==> src/rtl/bus_slave_arbiter_ws_if.sv <==
// bus_slave_arbiter_ws_if: core-master request/response bus plus per-slave select/data/ready lines
interface bus_slave_arbiter_ws_if #(parameter int SLAVE_COUNT = 7);
  logic m_req, m_gnt, m_we, m_rvalid, m_err, s_we;
  logic [31:0] m_addr, m_wdata, m_rdata, s_addr, s_wdata;
  logic [3:0] m_be, s_be;
  logic [SLAVE_COUNT-1:0] s_sel, s_ready;
  logic [SLAVE_COUNT*32-1:0] s_rdata;
  modport slave (
    input  m_req, m_addr, m_we, m_be, m_wdata, s_rdata, s_ready,
    output m_gnt, m_rvalid, m_rdata, m_err, s_sel, s_addr, s_we, s_be, s_wdata
  );
  modport master (
    output m_req, m_addr, m_we, m_be, m_wdata, s_rdata, s_ready,
    input  m_gnt, m_rvalid, m_rdata, m_err, s_sel, s_addr, s_we, s_be, s_wdata
  );
endinterface

==> src/rtl/bus_slave_arbiter_ws.sv <==
// bus_slave_arbiter_ws: address decoder and wait-state controller between one master and N slaves
module bus_slave_arbiter_ws #(
  parameter int                          SLAVE_COUNT     = 7,
  parameter logic [SLAVE_COUNT*32-1:0]   SLAVE_START     = {SLAVE_COUNT{32'h0}},
  parameter logic [SLAVE_COUNT*32-1:0]   SLAVE_END       = {SLAVE_COUNT{32'h0}},
  parameter logic [SLAVE_COUNT*8-1:0]    SLAVE_LATENCY   = {SLAVE_COUNT{8'd0}},
  parameter logic [SLAVE_COUNT-1:0]      SLAVE_HANDSHAKE = '0,
  parameter logic [SLAVE_COUNT-1:0]      SLAVE_RO        = '0,
  parameter int                          TIMEOUT_CYCLES  = 255
) (
  input logic clk,
  input logic rst,
  bus_slave_arbiter_ws_if.slave bus
);
  localparam int IW = SLAVE_COUNT > 1 ? $clog2(SLAVE_COUNT) : 1;
  typedef enum logic [2:0] {IDLE, SELECT, WAIT, RESP, RESP_ERR} state_t;
  state_t state;
  logic [IW-1:0] idx, hit_idx;
  logic hit;
  logic [15:0] cnt;
  logic [7:0] lat;
  logic [31:0] rd;
  // descending scan so the lowest matching index is the last one assigned
  always_comb begin
    hit = 1'b0;
    hit_idx = '0;
    for (int i = SLAVE_COUNT - 1; i >= 0; i--)
      if (bus.m_addr >= SLAVE_START[i*32 +: 32] && bus.m_addr <= SLAVE_END[i*32 +: 32]) begin
        hit = 1'b1;
        hit_idx = IW'(i);
      end
  end
  assign lat = SLAVE_LATENCY[int'(idx)*8 +: 8];
  assign rd = bus.s_rdata[int'(idx)*32 +: 32];
  assign bus.m_gnt = bus.m_req && state == IDLE && !rst;
  // fixed slaves load latency-1 so a zero-latency slave answers straight from SELECT
  always_ff @(posedge clk or posedge rst) begin
    if (rst) begin
      state <= IDLE;
      idx <= '0;
      cnt <= '0;
      bus.s_sel <= '0;
      bus.s_addr <= '0;
      bus.s_we <= 1'b0;
      bus.s_be <= '0;
      bus.s_wdata <= '0;
      bus.m_rvalid <= 1'b0;
      bus.m_rdata <= '0;
      bus.m_err <= 1'b0;
    end else begin
      bus.s_sel <= '0;
      bus.m_rvalid <= 1'b0;
      bus.m_err <= 1'b0;
      case (state)
        IDLE: if (bus.m_req) begin
          idx <= hit_idx;
          bus.s_addr <= bus.m_addr;
          bus.s_we <= bus.m_we;
          bus.s_be <= bus.m_be;
          bus.s_wdata <= bus.m_wdata;
          if (!hit || (bus.m_we && SLAVE_RO[hit_idx])) begin
            state <= RESP_ERR;
            bus.m_rvalid <= 1'b1;
            bus.m_err <= 1'b1;
            bus.m_rdata <= '0;
          end else begin
            state <= SELECT;
            bus.s_sel <= SLAVE_COUNT'(1) << hit_idx;
          end
        end
        SELECT: if (SLAVE_HANDSHAKE[idx]) begin
          cnt <= 16'(TIMEOUT_CYCLES);
          state <= WAIT;
        end else if (lat == 8'd0) begin
          state <= RESP;
          bus.m_rvalid <= 1'b1;
          bus.m_rdata <= rd;
        end else begin
          cnt <= {8'd0, lat} - 16'd1;
          state <= WAIT;
        end
        WAIT: if (SLAVE_HANDSHAKE[idx] ? bus.s_ready[idx] : cnt == 16'd0) begin
          state <= RESP;
          bus.m_rvalid <= 1'b1;
          bus.m_rdata <= rd;
        end else if (SLAVE_HANDSHAKE[idx] && cnt == 16'd0) begin
          state <= RESP_ERR;
          bus.m_rvalid <= 1'b1;
          bus.m_err <= 1'b1;
          bus.m_rdata <= '0;
        end else begin
          cnt <= cnt - 16'd1;
        end
        default: state <= IDLE;
      endcase
    end
  end
endmodule

==> src/flat_wrapper.sv <==
// flat-port wrapper written by rule: the top's interface ports become plain ports
module bus_slave_arbiter_ws_flat 
#(
  parameter int                          SLAVE_COUNT     = 7,
  parameter logic [SLAVE_COUNT*32-1:0]   SLAVE_START     = {SLAVE_COUNT{32'h0}},
  parameter logic [SLAVE_COUNT*32-1:0]   SLAVE_END       = {SLAVE_COUNT{32'h0}},
  parameter logic [SLAVE_COUNT*8-1:0]    SLAVE_LATENCY   = {SLAVE_COUNT{8'd0}},
  parameter logic [SLAVE_COUNT-1:0]      SLAVE_HANDSHAKE = '0,
  parameter logic [SLAVE_COUNT-1:0]      SLAVE_RO        = '0,
  parameter int                          TIMEOUT_CYCLES  = 255
)
  (clk, rst, bus_m_req, bus_m_addr, bus_m_we, bus_m_be, bus_m_wdata, bus_s_rdata, bus_s_ready, bus_m_gnt, bus_m_rvalid, bus_m_rdata, bus_m_err, bus_s_sel, bus_s_addr, bus_s_we, bus_s_be, bus_s_wdata);
  bus_slave_arbiter_ws_if #(.SLAVE_COUNT(SLAVE_COUNT)) bus_i ();
  input logic clk;
  input logic rst;
  input wire logic [$bits(bus_i.m_req)-1:0] bus_m_req;
  input wire logic [$bits(bus_i.m_addr)-1:0] bus_m_addr;
  input wire logic [$bits(bus_i.m_we)-1:0] bus_m_we;
  input wire logic [$bits(bus_i.m_be)-1:0] bus_m_be;
  input wire logic [$bits(bus_i.m_wdata)-1:0] bus_m_wdata;
  input wire logic [$bits(bus_i.s_rdata)-1:0] bus_s_rdata;
  input wire logic [$bits(bus_i.s_ready)-1:0] bus_s_ready;
  output wire logic [$bits(bus_i.m_gnt)-1:0] bus_m_gnt;
  output wire logic [$bits(bus_i.m_rvalid)-1:0] bus_m_rvalid;
  output wire logic [$bits(bus_i.m_rdata)-1:0] bus_m_rdata;
  output wire logic [$bits(bus_i.m_err)-1:0] bus_m_err;
  output wire logic [$bits(bus_i.s_sel)-1:0] bus_s_sel;
  output wire logic [$bits(bus_i.s_addr)-1:0] bus_s_addr;
  output wire logic [$bits(bus_i.s_we)-1:0] bus_s_we;
  output wire logic [$bits(bus_i.s_be)-1:0] bus_s_be;
  output wire logic [$bits(bus_i.s_wdata)-1:0] bus_s_wdata;
  assign bus_i.m_req = bus_m_req;
  assign bus_i.m_addr = bus_m_addr;
  assign bus_i.m_we = bus_m_we;
  assign bus_i.m_be = bus_m_be;
  assign bus_i.m_wdata = bus_m_wdata;
  assign bus_i.s_rdata = bus_s_rdata;
  assign bus_i.s_ready = bus_s_ready;
  assign bus_m_gnt = bus_i.m_gnt;
  assign bus_m_rvalid = bus_i.m_rvalid;
  assign bus_m_rdata = bus_i.m_rdata;
  assign bus_m_err = bus_i.m_err;
  assign bus_s_sel = bus_i.s_sel;
  assign bus_s_addr = bus_i.s_addr;
  assign bus_s_we = bus_i.s_we;
  assign bus_s_be = bus_i.s_be;
  assign bus_s_wdata = bus_i.s_wdata;
  bus_slave_arbiter_ws #(.SLAVE_COUNT(SLAVE_COUNT), .SLAVE_START(SLAVE_START), .SLAVE_END(SLAVE_END), .SLAVE_LATENCY(SLAVE_LATENCY), .SLAVE_HANDSHAKE(SLAVE_HANDSHAKE), .SLAVE_RO(SLAVE_RO), .TIMEOUT_CYCLES(TIMEOUT_CYCLES)) u_core (.clk(clk), .rst(rst), .bus(bus_i));
endmodule
==> config.mk <==
export PLATFORM = asap7
export DESIGN_NAME = bus_slave_arbiter_ws_flat
export DESIGN_NICKNAME = d
export VERILOG_FILES = /design/src/rtl/bus_slave_arbiter_ws_if.sv /design/src/rtl/bus_slave_arbiter_ws.sv /design/src/flat_wrapper.sv
export SDC_FILE = /design/constraint.sdc
export NUM_CORES = 1
export LEC_CHECK = 0
export ABC_AREA = 0
export BUFFER_PORTS_ARGS = -buffer_cell BUFx2_ASAP7_75t_R
export CORE_MARGIN = 1.2
export CORE_UTILIZATION = 45
export CORNER = WC
export CTS_BUF_LIST = BUFx4_ASAP7_75t_R
export CTS_CLUSTER_DIAMETER = 5
export DETAILED_ROUTE_END_ITERATION = 10
export GPL_TIMING_DRIVEN = 0
export MAX_ROUTING_LAYER = M5
export PLACE_DENSITY_LB_ADDON = 0.15
export SLEW_MARGIN = 20
export SYNTH_ARGS = -nofsm -noshare
export SYNTH_HDL_FRONTEND = slang
export SYNTH_SLANG_ARGS = --single-unit
export TNS_END_PERCENT = 30
==> constraint.sdc <==
# times in ps, capacitances in fF
create_clock -name clk -period 1766 [get_ports clk]
set_clock_uncertainty 15 [all_clocks]
set_input_delay 441.5 -clock clk [delete_from_list [all_inputs] [get_ports clk]]
set_output_delay 441.5 -clock clk [all_outputs]
set_load 2 [all_outputs]
# --- Word level (Yosys, flattened, before mapping) ---
# Index checks and enable logic that the tools add are counted.
word_totals:
  regBits: 129
  inputBits: 303
  out_inout_bits: 111
  wordCells: 49
op_classes:
  add_sub_neg: 1
  order_cmp: 1
  eq_ne: 6
  mux: 19
  bitwise_logic: 1
  reduce_logical: 11
op_table:
  columns: ["op", "count"]
  rows:
  - ["two-way mux 32 bit", 3]
  - ["one-hot mux 32 bit (3 select lines)", 1]
  - ["<= comparator 32 x 1 -> 1 bit, second input constant", 1]
  - ["two-way mux 16 bit", 2]
  - ["logical NOT 16 bit", 1]
  - ["subtractor 16 x 1 -> 16 bit, second input constant", 1]
  - ["two-way mux 7 bit", 2]
  - ["two-way mux 3 bit", 3]
  - ["one-hot mux 3 bit (3 select lines)", 1]
  - ["two-way mux 1 bit", 6]
  - ["!= test 2 bit, second input constant", 3]
  - ["AND reduction 2 bit", 2]
  - ["AND reduction 4 bit", 1]
  - ["equality test 3 x 1 -> 1 bit, second input constant", 1]
  - ["equality test 3 x 2 -> 1 bit, second input constant", 1]
  - ["logical NOT 3 bit", 1]
  - ["one-hot mux 1 bit (3 select lines)", 1]
  - ["AND reduction 3 bit", 1]
  - ["nonzero test 3 bit", 1]
  - ["logical AND 1 bit", 2]
  - ["!= test 2 x 1 -> 1 bit, second input constant", 1]
  - ["nonzero test 2 bit", 1]
  - ["logical NOT 1 bit", 1]
  - ["inverter 1 bit", 1]

# --- Logic depth before layout (Yosys ltp) ---
# Gate-level depths: netlist of the first run.
logic_depth:
  word_depth: 5
  depth_mapped: 6
  ltp_nobuf: 5

# --- Worst setup path after synthesis of the first run ---
# Ideal clock, no wire load.
synth_path:
  kind: "input -> output"
  startpoint: "in rst"
  endpoint: "out bus_m_gnt"
  t_arrival_ps: 1189.9
  t_required_ps: 1309.5
  slack_ps: 119.6
  stages: 2
  n_path_buf: 0
  cell_sequence: "INVx1 > AND3x1"
synth_between:
  elab_chain_len: 2
synth_rtl:
  columns: ["item", "line_no", "source"]
  rows:
  - ["start, declared", "flat_wrapper.sv:15", "input logic rst;"]
  - ["logical NOT 1 bit", "bus_slave_arbiter_ws.sv:35", "assign bus.m_gnt = bus.m_req && state == IDLE && !rst;"]
  - ["logical AND 1 bit", "bus_slave_arbiter_ws.sv:35", null]
  - ["end, declared", "flat_wrapper.sv:23", "output wire logic [$bits(bus_i.m_gnt)-1:0] bus_m_gnt;"]
# No other way between the ends.

# --- Final worst setup path of the first run ---
# Ends and elaborated chain as after synthesis.

==> results.tsv, run 1 <==
metric	value	unit
status	finished, final reports clean	
cp_data_required_time	1310	ps
die-width	15.6	um
wl	1.86	mm
p_sw_frac	0.312	
final_cell_mix	231 x BUFx2, 123 x DFFASRHQNx1, 123 x TIEHIx1, 107 x INVx1, 70 x OA21x2	
path_class	input port to primary output	
netlist_top_cells_area	DFFASRHQNx1 59%, OA21x2 9.1%, OR2x2 7.7%	
postSynthAreaPerCell	0.160	um2
yosysTopAreaCellShare	0.593	
tns	0	ps
leakagePower	1090	nW
grt_pass1_vias	5535	
die_h	15.6	um
layout_commonest_cell	BUFx2	
grt_pass1_wl	2.88	mm
cp-endpoint	bus_m_gnt	
p_switching	39.3	uW
ff2ff_path_depth	6	
r2r_slack	1268	ps
via_per_inst	6.04	
insertion_delay	106	ps
cts_sinks	123	
fmax	930	MHz
ctsHoldBuffers	0	
place_congestion	0.626	
rsz0062_at_grt	false	
synth.cell_area	78.7	um2
cap_violations	0	
pwr-share-seq	0.438	
cp-start-kind	input port	
min_period	1075	ps
yosysUniqueCellTypes	25	
worst-path-max-fanout	27	
arrival	619	ps
path_clk_slew	28	ps
rr_endpoint	u_core.bus.m_rdata[17]	
grt_remaining_overflow	0	
relSlewSlack	0.679	
netlist_instances	493	
cts_tree	done	
ys.warnings.count	1	
portBuffers	208	
worstReg2RegStart	u_core.cnt[0]	
ir_worst_vdd	456	uV
grt_max_degree	34	
antenna_cells	0	
dpl.hpwl	1.49	mm
antenna_left	0	
utilization	0.622	
wl_per_cell	1.94	um
nFillCells	952	
pwr-share-comb	0.247	
vias	5793	
htree_levels	4	
period_share	0.609	
first_iter_violations	103	
remaining_drc_errors	0	
pin_count	414	
internal_power	85.5	uW
fp-row-count	48	
postCtsSetupRepairBufs	0	
coreArea	171	um2
cellPowerDensity	1190	mW/mm2
hp-class	register to register	
drive_gt1_frac	0.538	
yosys.area.top_type	DFFASRHQNx1	
cts_made_buffers	17	
cp-startpoint	rst	
setup_viol	0	
tightest_slew	103	ps
gr-usage-all-layers	0.122	
finalNetCount	1154	
slew_viol_final	0	
ys_seq_elements	123	
end_kind	primary output	
dieArea	244	um2
yosysSeqAreaShare	0.593	
clockRootBuffer	BUFx4	
first_pass_iters	3	
initial_core_util	0.461	
clk_path_buf_depth	2	
syn2layout_area_growth	35.1	%
fin_cells	959	
cts_resized	0	
hold_viol	0	
clockPowerShare	0.315	
dp.cells	928	
## state kept, by name (all words and copies together) (netlist names)
register             cells
u_core.bus.m_err         1
u_core.cnt              16
u_core.bus.s_be          4
u_core.state             3
u_core.bus.s_wdata      32
u_core.bus.m_rdata      32
u_core.bus.s_sel         1
u_core.bus.s_we          1
u_core.bus.s_addr       32
u_core.bus.m_rvalid      1
## final cells by class
cell class | instances | area (um2) | share of cell area
timing repair buffer | 212 | 16.4 | 0.155
multi-input combinational | 234 | 25.1 | 0.236
sequential | 123 | 46.6 | 0.439
tap | 96 | 2.80 | 0.0263
tie | 129 | 5.64 | 0.0531
inverter | 108 | 4.77 | 0.0449
buffer | 26 | 2.11 | 0.0199
clock buffer | 20 | 2.04 | 0.0192
clock inverter | 11 | 0.700 | 0.00659
## Yosys cell counts
cell type,n
XNOR2x2,14
OA21x2,70
AND5x1,4
OA22x2,1
AO22x1,3
NOR2x1,5
XOR2x2,1
AND2x2,10
TIEHIx1,1
NAND2x1,2
OR5x1,4
BUFx2,23
TIELOx1,1
AO21x1,1
AOI21x1,1
OR2x2,69
DFFASRHQNx1,123
INVx1,108
OR4x1,5
AND4x1,6
NOR3x1,1
NAND3x1,2
AO22x2,29
BUFx6f,3
AND3x1,6
## power groups by stage
| stage | Sequential [mW] | Combinational, mW | Clock, mW |
|---|---|---|---|
| 6_report | 0.0552 | 0.0311 | 0.0396 |
| 5_1_grt | 0.0553 | 0.0330 | 0.0426 |
| 4_1_cts | 0.0552 | 0.0314 | 0.0405 |
| 3_5_place_dp | 0.0564 | 0.0312 | 0 |
| 3_3_place_gp | 0.0568 | 0.0302 | 0 |
| 2_1_floorplan | 0.0565 | 0.0192 | 0 |
## metrics by stage
stage | total power [mW] | hold WS (ps) | setup WS [ps] | area, um2
after floorplan | 0.0757 | 72.4 | 120 | 84.2
after global placement | 0.0870 | 76.0 | -95.3 | 102
after detailed placement | 0.0876 | 80.6 | 698 | 104
after CTS | 0.127 | 80.7 | 695 | 106
after global routing | 0.131 | 82.8 | 686 | 106
final | 0.126 | 79.7 | 691 | 106
## per-layer routing
metal	vias up	GRT usage	wire length, um
M1	2133	-	-
M2	3105	0.222	716
M3	420	0.159	770
M4	135	0.0419	225
M5	0	0.0479	147
M6	0	-	0
M7	-	-	0
## worst min path at each step
stage               cells after the start      startpoint  slack (ps)        endpoint
finish                                  1  u_core.cnt[15]          80  u_core.cnt[15]
global route                            1  u_core.cnt[15]          83  u_core.cnt[15]
CTS                                     1  u_core.cnt[15]          81  u_core.cnt[15]
detailed placement                      1  u_core.cnt[15]          81  u_core.cnt[15]
global placement                        1  u_core.cnt[15]          76  u_core.cnt[15]
floorplan                               1  u_core.cnt[15]          72  u_core.cnt[15]
## worst max-delay path, cell delays in order
cell and delay (ps):
BUFx2 29, INVx4 21, BUFx16f 38, AND3x1 43, BUFx2 33
## cells by family after synthesis
logic type | share of synthesized area
AOI/OAI and AO/OA | 0.154
buffers and inverters | 0.0869
and+or+nand+nor | 0.135
xor gates and xnor gates | 0.0306
other | 0.00111
DFF | 0.593
(Power assumes the default switching activity.)
==> inputs of run 2 (changes only) <==
Settings changed: CORE_UTILIZATION 45 to 41.
Clock period 1766 ps to 960 ps, I/O delays scaled along.
==> results.tsv, run 2 (synthesized netlist as in run 1, its figures left out) <==
metric	value	unit	change
status	finished, final reports clean		unchanged
first_pass_iters	3		unchanged
cts_made_buffers	17		unchanged
worstReg2RegStart	u_core.cnt[0]		unchanged
initial_core_util	0.423		was 0.461
clockRootBuffer	BUFx4		unchanged
insertion_delay	106	ps	about the same
worst-path-max-fanout	47		was 27
gr-usage-all-layers	0.114		was 0.122
die_h	16.3	um	was 15.6 um
tightest_slew	114	ps	was 103 ps
tns	0	ps	unchanged
top_regs	u_core.bus.m_rdata: 32 flops, u_core.bus.s_addr: 32 flops, u_core.bus.s_wdata: 32 flops		unchanged
postCtsSetupRepairBufs	0		unchanged
die-width	16.3	um	was 15.6 um
wl	1.88	mm	was 1.86 mm
final_area	106	um2	about the same
portBuffers	208		unchanged
cp-startpoint	rst		unchanged
final_cell_mix	231 x BUFx2, 123 x DFFASRHQNx1, 123 x TIEHIx1, 107 x INVx1, 70 x OA21x2		unchanged
htree_levels	4		unchanged
rsz0062_at_grt	false		unchanged
place_congestion	0.576		was 0.626
coreArea	186	um2	was 171 um2
whs	75.2	ps	was 79.7 ps
fp-row-count	50		was 48
remaining_drc_errors	0		unchanged
dpl.hpwl	1.48	mm	was 1.49 mm
cts_resized	0		unchanged
ir_worst_vdd	720	uV	was 456 uV
cts_tree	done		unchanged
grt_pass1_vias	5664		was 5535
dieArea	264	um2	was 244 um2
syn2layout_area_growth	34.6	%	was 35.1%
drive_gt1_frac	0.536		was 0.538
finalNetCount	1152		was 1154
place_area	103	um2	was 104 um2
layout_commonest_cell	BUFx2		unchanged
dp_slack	238	ps	was 698 ps
cp_data_required_time	705	ps	was 1310 ps
via_per_inst	5.89		was 6.04
antenna_cells	0		unchanged
hp-class	register to register		unchanged
path_class	input port to primary output		unchanged
slew_viol_final	0		unchanged
first_iter_violations	139		was 103
end_kind	primary output		unchanged
relSlewSlack	0.643		was 0.679
hold_viol	0		unchanged
fmax	1380	MHz	
cellPowerDensity	2170	mW/mm2	was 1190 mW/mm2
cp-start-kind	input port		unchanged
cts_sinks	123		unchanged
path_clk_slew	29	ps	was 28 ps
vias	5659		was 5793
setup_viol	0		unchanged
clk_path_buf_depth	2		unchanged
antenna_left	0		unchanged
min_period	727	ps	
wl_per_cell	1.96	um	was 1.94 um
min_from	u_core.cnt[15]		unchanged
ctsHoldBuffers	0		unchanged
grt_pass1_wl	2.88	mm	about the same
leakagePower	1080	nW	was 1090 nW
period_share	0.757		
cap_violations	0		unchanged
worst_slack	233	ps	was 691 ps
grt_max_degree	50		was 34
grt_remaining_overflow	0		unchanged
pin_count	414		unchanged
arrival	472	ps	was 619 ps
utilization	0.570		was 0.622
==> run 2: cell count changes in the layout (fill, tap and decap cells not counted) <==
cell     before  now
BUFx16f       4    0
BUFx24        0    2
BUFx4        20   19
INVx2         8    7
INVx3         2    3
INVx4         2    1
INVx6         0    1
==> run 2: report_power, final <==
part / total, mW / internal, mW / switching (mW)
clock: 0.0719 / 0.0304 / 0.0414
combinational: 0.0562 / 0.0270 / 0.0285
sequential: 0.101 / 0.0983 / 0.00266
==> run 2: path summary, 6_finish.rpt <==
check | cells after the start | endpoint | slack [ps]
worst max-delay path | 5 | bus_m_gnt | 233
worst min-delay path | 1 | u_core.cnt[15] | 75
worst max register to register | 6 | u_core.bus.m_rdata[4] | 457
worst min register to register | 1 | u_core.cnt[15] | 75
max in group asynchronous | 3 | u_core.bus.m_rdata[12] | 677
min in group asynchronous | 2 | u_core.bus.s_addr[28] | 134
==> run 2: layout make-up <==
class	count	area, um2
Timing Repair Buffer	210	16.0
Fill cell	1016	80.0
Buffer	26	2.11
Sequential cell	123	46.6
Tap cell	100	2.92
Clock inverter	11	0.714
Inverter	108	4.80
Multi-Input combinational cell	234	25.1
Tie cell	129	5.64
Clock buffer	19	1.94
==> run 2: layer usage <==
| metal | routed length, um | vias up | share of wire | global-route usage |
|---|---|---|---|---|
| M1 | - | 2128 | - | - |
| M2 | 721 | 3050 | 0.38 | 0.202 |
| M3 | 780 | 354 | 0.42 | 0.153 |
| M4 | 224 | 127 | 0.12 | 0.0390 |
| M5 | 152 | 0 | 0.081 | 0.0407 |
| M6 | 0 | 0 | 0 | - |
| M7 | 0 | - | 0 | - |
==> run 2: through the flow <==
step / total power [mW] / cells
final: 0.229 / 960
after global routing: 0.239 / 960
after CTS: 0.232 / 960
after detailed placement: 0.160 / 930
after global placement: 0.159 / 928
after floorplan: 0.138 / 620
==> run 2: critical path, stage by stage <==
cell and delay, ps:
BUFx2 32, INVx6 39, BUFx24 59, AND3x1 47, BUFx2 33
==> inputs of run 3 (changes only) <==
Settings changed: ABC_AREA 0 to 1, CORE_UTILIZATION 41 to 47.
Clock period 960 ps to 750 ps, I/O delays scaled along.
==> results.tsv, run 3 <==
metric	value	unit	change
status	finished, final reports clean		unchanged
dieArea	258	um2	was 264 um2
relSlewSlack	0.658		was 0.643
ff2ff_path_depth	8		was 6
end_kind	primary output		unchanged
cts_made_buffers	17		unchanged
hold_path_end	u_core.bus.m_rdata[22]		was u_core.cnt[15]
utilization	0.628		was 0.570
coreArea	184	um2	was 186 um2
hp-class	register to register		unchanged
final_cell_mix	235 x BUFx2, 123 x DFFASRHQNx1, 123 x TIEHIx1, 112 x INVx1, 76 x AO21x1		was 231 x BUFx2, 123 x DFFASRHQNx1, 123 x TIEHIx1, 107 x INVx1, 70 x OA21x2
clockRootBuffer	BUFx4		unchanged
ctsHoldBuffers	0		unchanged
wl_per_cell	1.81	um	was 1.96 um
dpl.hpwl	1.52	mm	was 1.48 mm
yosysUniqueCellTypes	25		unchanged
fmax	1470	MHz	
slew_viol_final	0		unchanged
place_congestion	0.617		was 0.576
netlist_top_cells_count	123 x DFFASRHQNx1, 113 x INVx1, 76 x AO21x1		was 123 x DFFASRHQNx1, 108 x INVx1, 70 x OA21x2
synthFlopType	DFFASRHQNx1		unchanged
dp.cells	1026		was 930
ys_seq_elements	123		unchanged
rsz0062_at_grt	false		unchanged
hold_viol	0		unchanged
postSynthAreaPerCell	0.149	um2	was 0.160 um2
grt_max_degree	51		was 50
arrival	479	ps	was 472 ps
cts_resized	0		unchanged
ys.warnings.count	1		unchanged
remaining_drc_errors	0		unchanged
tns	0	ps	unchanged
die-width	16.1	um	was 16.3 um
cap_violations	0		unchanged
synth.cell_area	87.8	um2	was 78.7 um2
postCtsSetupRepairBufs	0		unchanged
initial_core_util	0.478		was 0.423
whs_path_depth	1		unchanged
async_flop_share	1.00		unchanged
gr-usage-all-layers	0.121		was 0.114
antenna_cells	0		unchanged
netlist_instances	590		was 493
htree_levels	4		unchanged
netlist_top_cells_area	DFFASRHQNx1 53%, AO21x1 7.6%, AND3x1 7.4%		was DFFASRHQNx1 59%, OA21x2 9.1%, OR2x2 7.7%
tightest_slew	109	ps	was 114 ps
via_per_inst	5.96		was 5.89
first_iter_violations	205		was 139
die_h	16.1	um	was 16.3 um
insertion_delay	108	ps	was 106 ps
synth.most_common_cell	DFFASRHQNx1		unchanged
path_clk_slew	34	ps	was 29 ps
layout_commonest_cell	BUFx2		unchanged
min_from	u_core.bus.m_rdata[22]		was u_core.cnt[15]
nFillCells	1102		was 1016
syn2layout_area_growth	31.3	%	was 34.6%
rr_endpoint	u_core.bus.m_rdata[26]		was u_core.bus.m_rdata[4]
leakagePower	1190	nW	was 1080 nW
finalNetCount	1248		was 1152
portBuffers	207		was 208
min_period	681	ps	
worst-path-max-fanout	50		was 47
worstReg2RegStart	u_core.cnt[0]		unchanged
pin_count	414		unchanged
path_class	input port to primary output		unchanged
top_regs	u_core.bus.m_rdata: 32 flops, u_core.bus.s_addr: 32 flops, u_core.bus.s_wdata: 32 flops		unchanged
yosysSeqAreaShare	0.531		was 0.593
wl	1.91	mm	was 1.88 mm
cp-start-kind	input port		unchanged
antenna_left	0		unchanged
drive_gt1_frac	0.322		was 0.536
ir_worst_vdd	958	uV	was 720 uV
grt_pass1_vias	6043		was 5664
cellPowerDensity	2600	mW/mm2	was 2170 mW/mm2
yosysTopAreaCellShare	0.531		was 0.593
grt_remaining_overflow	0		unchanged
cts_sinks	123		unchanged
cp_data_required_time	548	ps	was 705 ps
setup_viol	0		unchanged
first_pass_iters	4		was 3
fin_cells	1058		was 960
cts_tree	done		unchanged
period_share	0.909		
fp-row-count	50		unchanged
grt_pass1_wl	3.07	mm	was 2.88 mm
clk_path_buf_depth	2		unchanged
r2r_slack	293	ps	was 457 ps
vias	6306		was 5659
power	299	uW	was 229 uW
yosys.area.top_type	DFFASRHQNx1		unchanged
run 3: changes by cell type after synthesis, sizes merged, moves of 5 or more:
cell	before	now
OR4	5	0
BUF	26	40
OR2	69	0
INV	108	117
XNOR2	14	4
AO22	32	0
OAI21	0	42
AND3	6	75
NAND3	2	33
NAND2	2	28
AO21	1	76
OA21	70	0
NOR2	5	36
AND4	6	1
run 3: how the worst max path moves through the flow:
stage,endpoint,depth (start not counted),slack (ps),start
6_report,bus_m_gnt,6,69,rst
5_1_grt,bus_m_gnt,6,59,rst
4_1_cts,bus_m_gnt,6,78,rst
3_5_place_dp,bus_m_gnt,6,81,rst
3_3_place_gp,bus_m_gnt,4,-45,rst
2_1_floorplan,bus_m_gnt,2,81,rst
run 3: per-stage QoR:
stage               worst slack, ps  hold WS, ps  instance area (um2)
global placement              -45.5         66.3                  111
floorplan                      80.9         64.3                 93.4
CTS                            78.0         66.4                  115
global route                   58.6         68.0                  115
detailed placement             80.8         66.9                  112
finish                         68.6         65.5                  115
run 3: cell families after synthesis:
| logic type | Yosys count | synth area share |
|---|---|---|
| XOR/XNOR | 9 | 0.0164 |
| flip-flops | 123 | 0.531 |
| buffers and inverters | 157 | 0.106 |
| other | 2 | 0.000996 |
| AND/OR/NAND/NOR | 179 | 0.211 |
| AO/OA/AOI/OAI | 120 | 0.134 |
run 3: final cells by class:
cell class	instances	area [um2]	share of cell area
Buffer	40	4.14	0.0359
Clock buffer	18	1.84	0.0159
Clock inverter	14	1.20	0.0104
Inverter	117	5.31	0.0460
Multi-Input combinational cell	308	31.8	0.276
Sequential cell	123	46.6	0.404
Tap cell	100	2.92	0.0253
Tie cell	129	5.64	0.0489
Timing Repair Buffer	209	15.8	0.137
run 3: metal layers:
layer / GRT usage / routed length [um]
M5: 0.0392 / 118
M2: 0.211 / 736
M7: - / 0
M3: 0.165 / 823
M6: - / 0
M4: 0.0467 / 233
run 3: where the power goes:
group	switching (mW)	internal, mW	leakage, nW	total (mW)
registers	0.00341	0.119	259	0.122
logic	0.0419	0.0327	880	0.0754
clock network	0.0606	0.0407	48.8	0.101
run 3: critical path, stage by stage:
cell	delay, ps
BUFx2	35
INVx8	34
BUFx24	60
BUFx16f	49
AND3x1	44
BUFx2	34
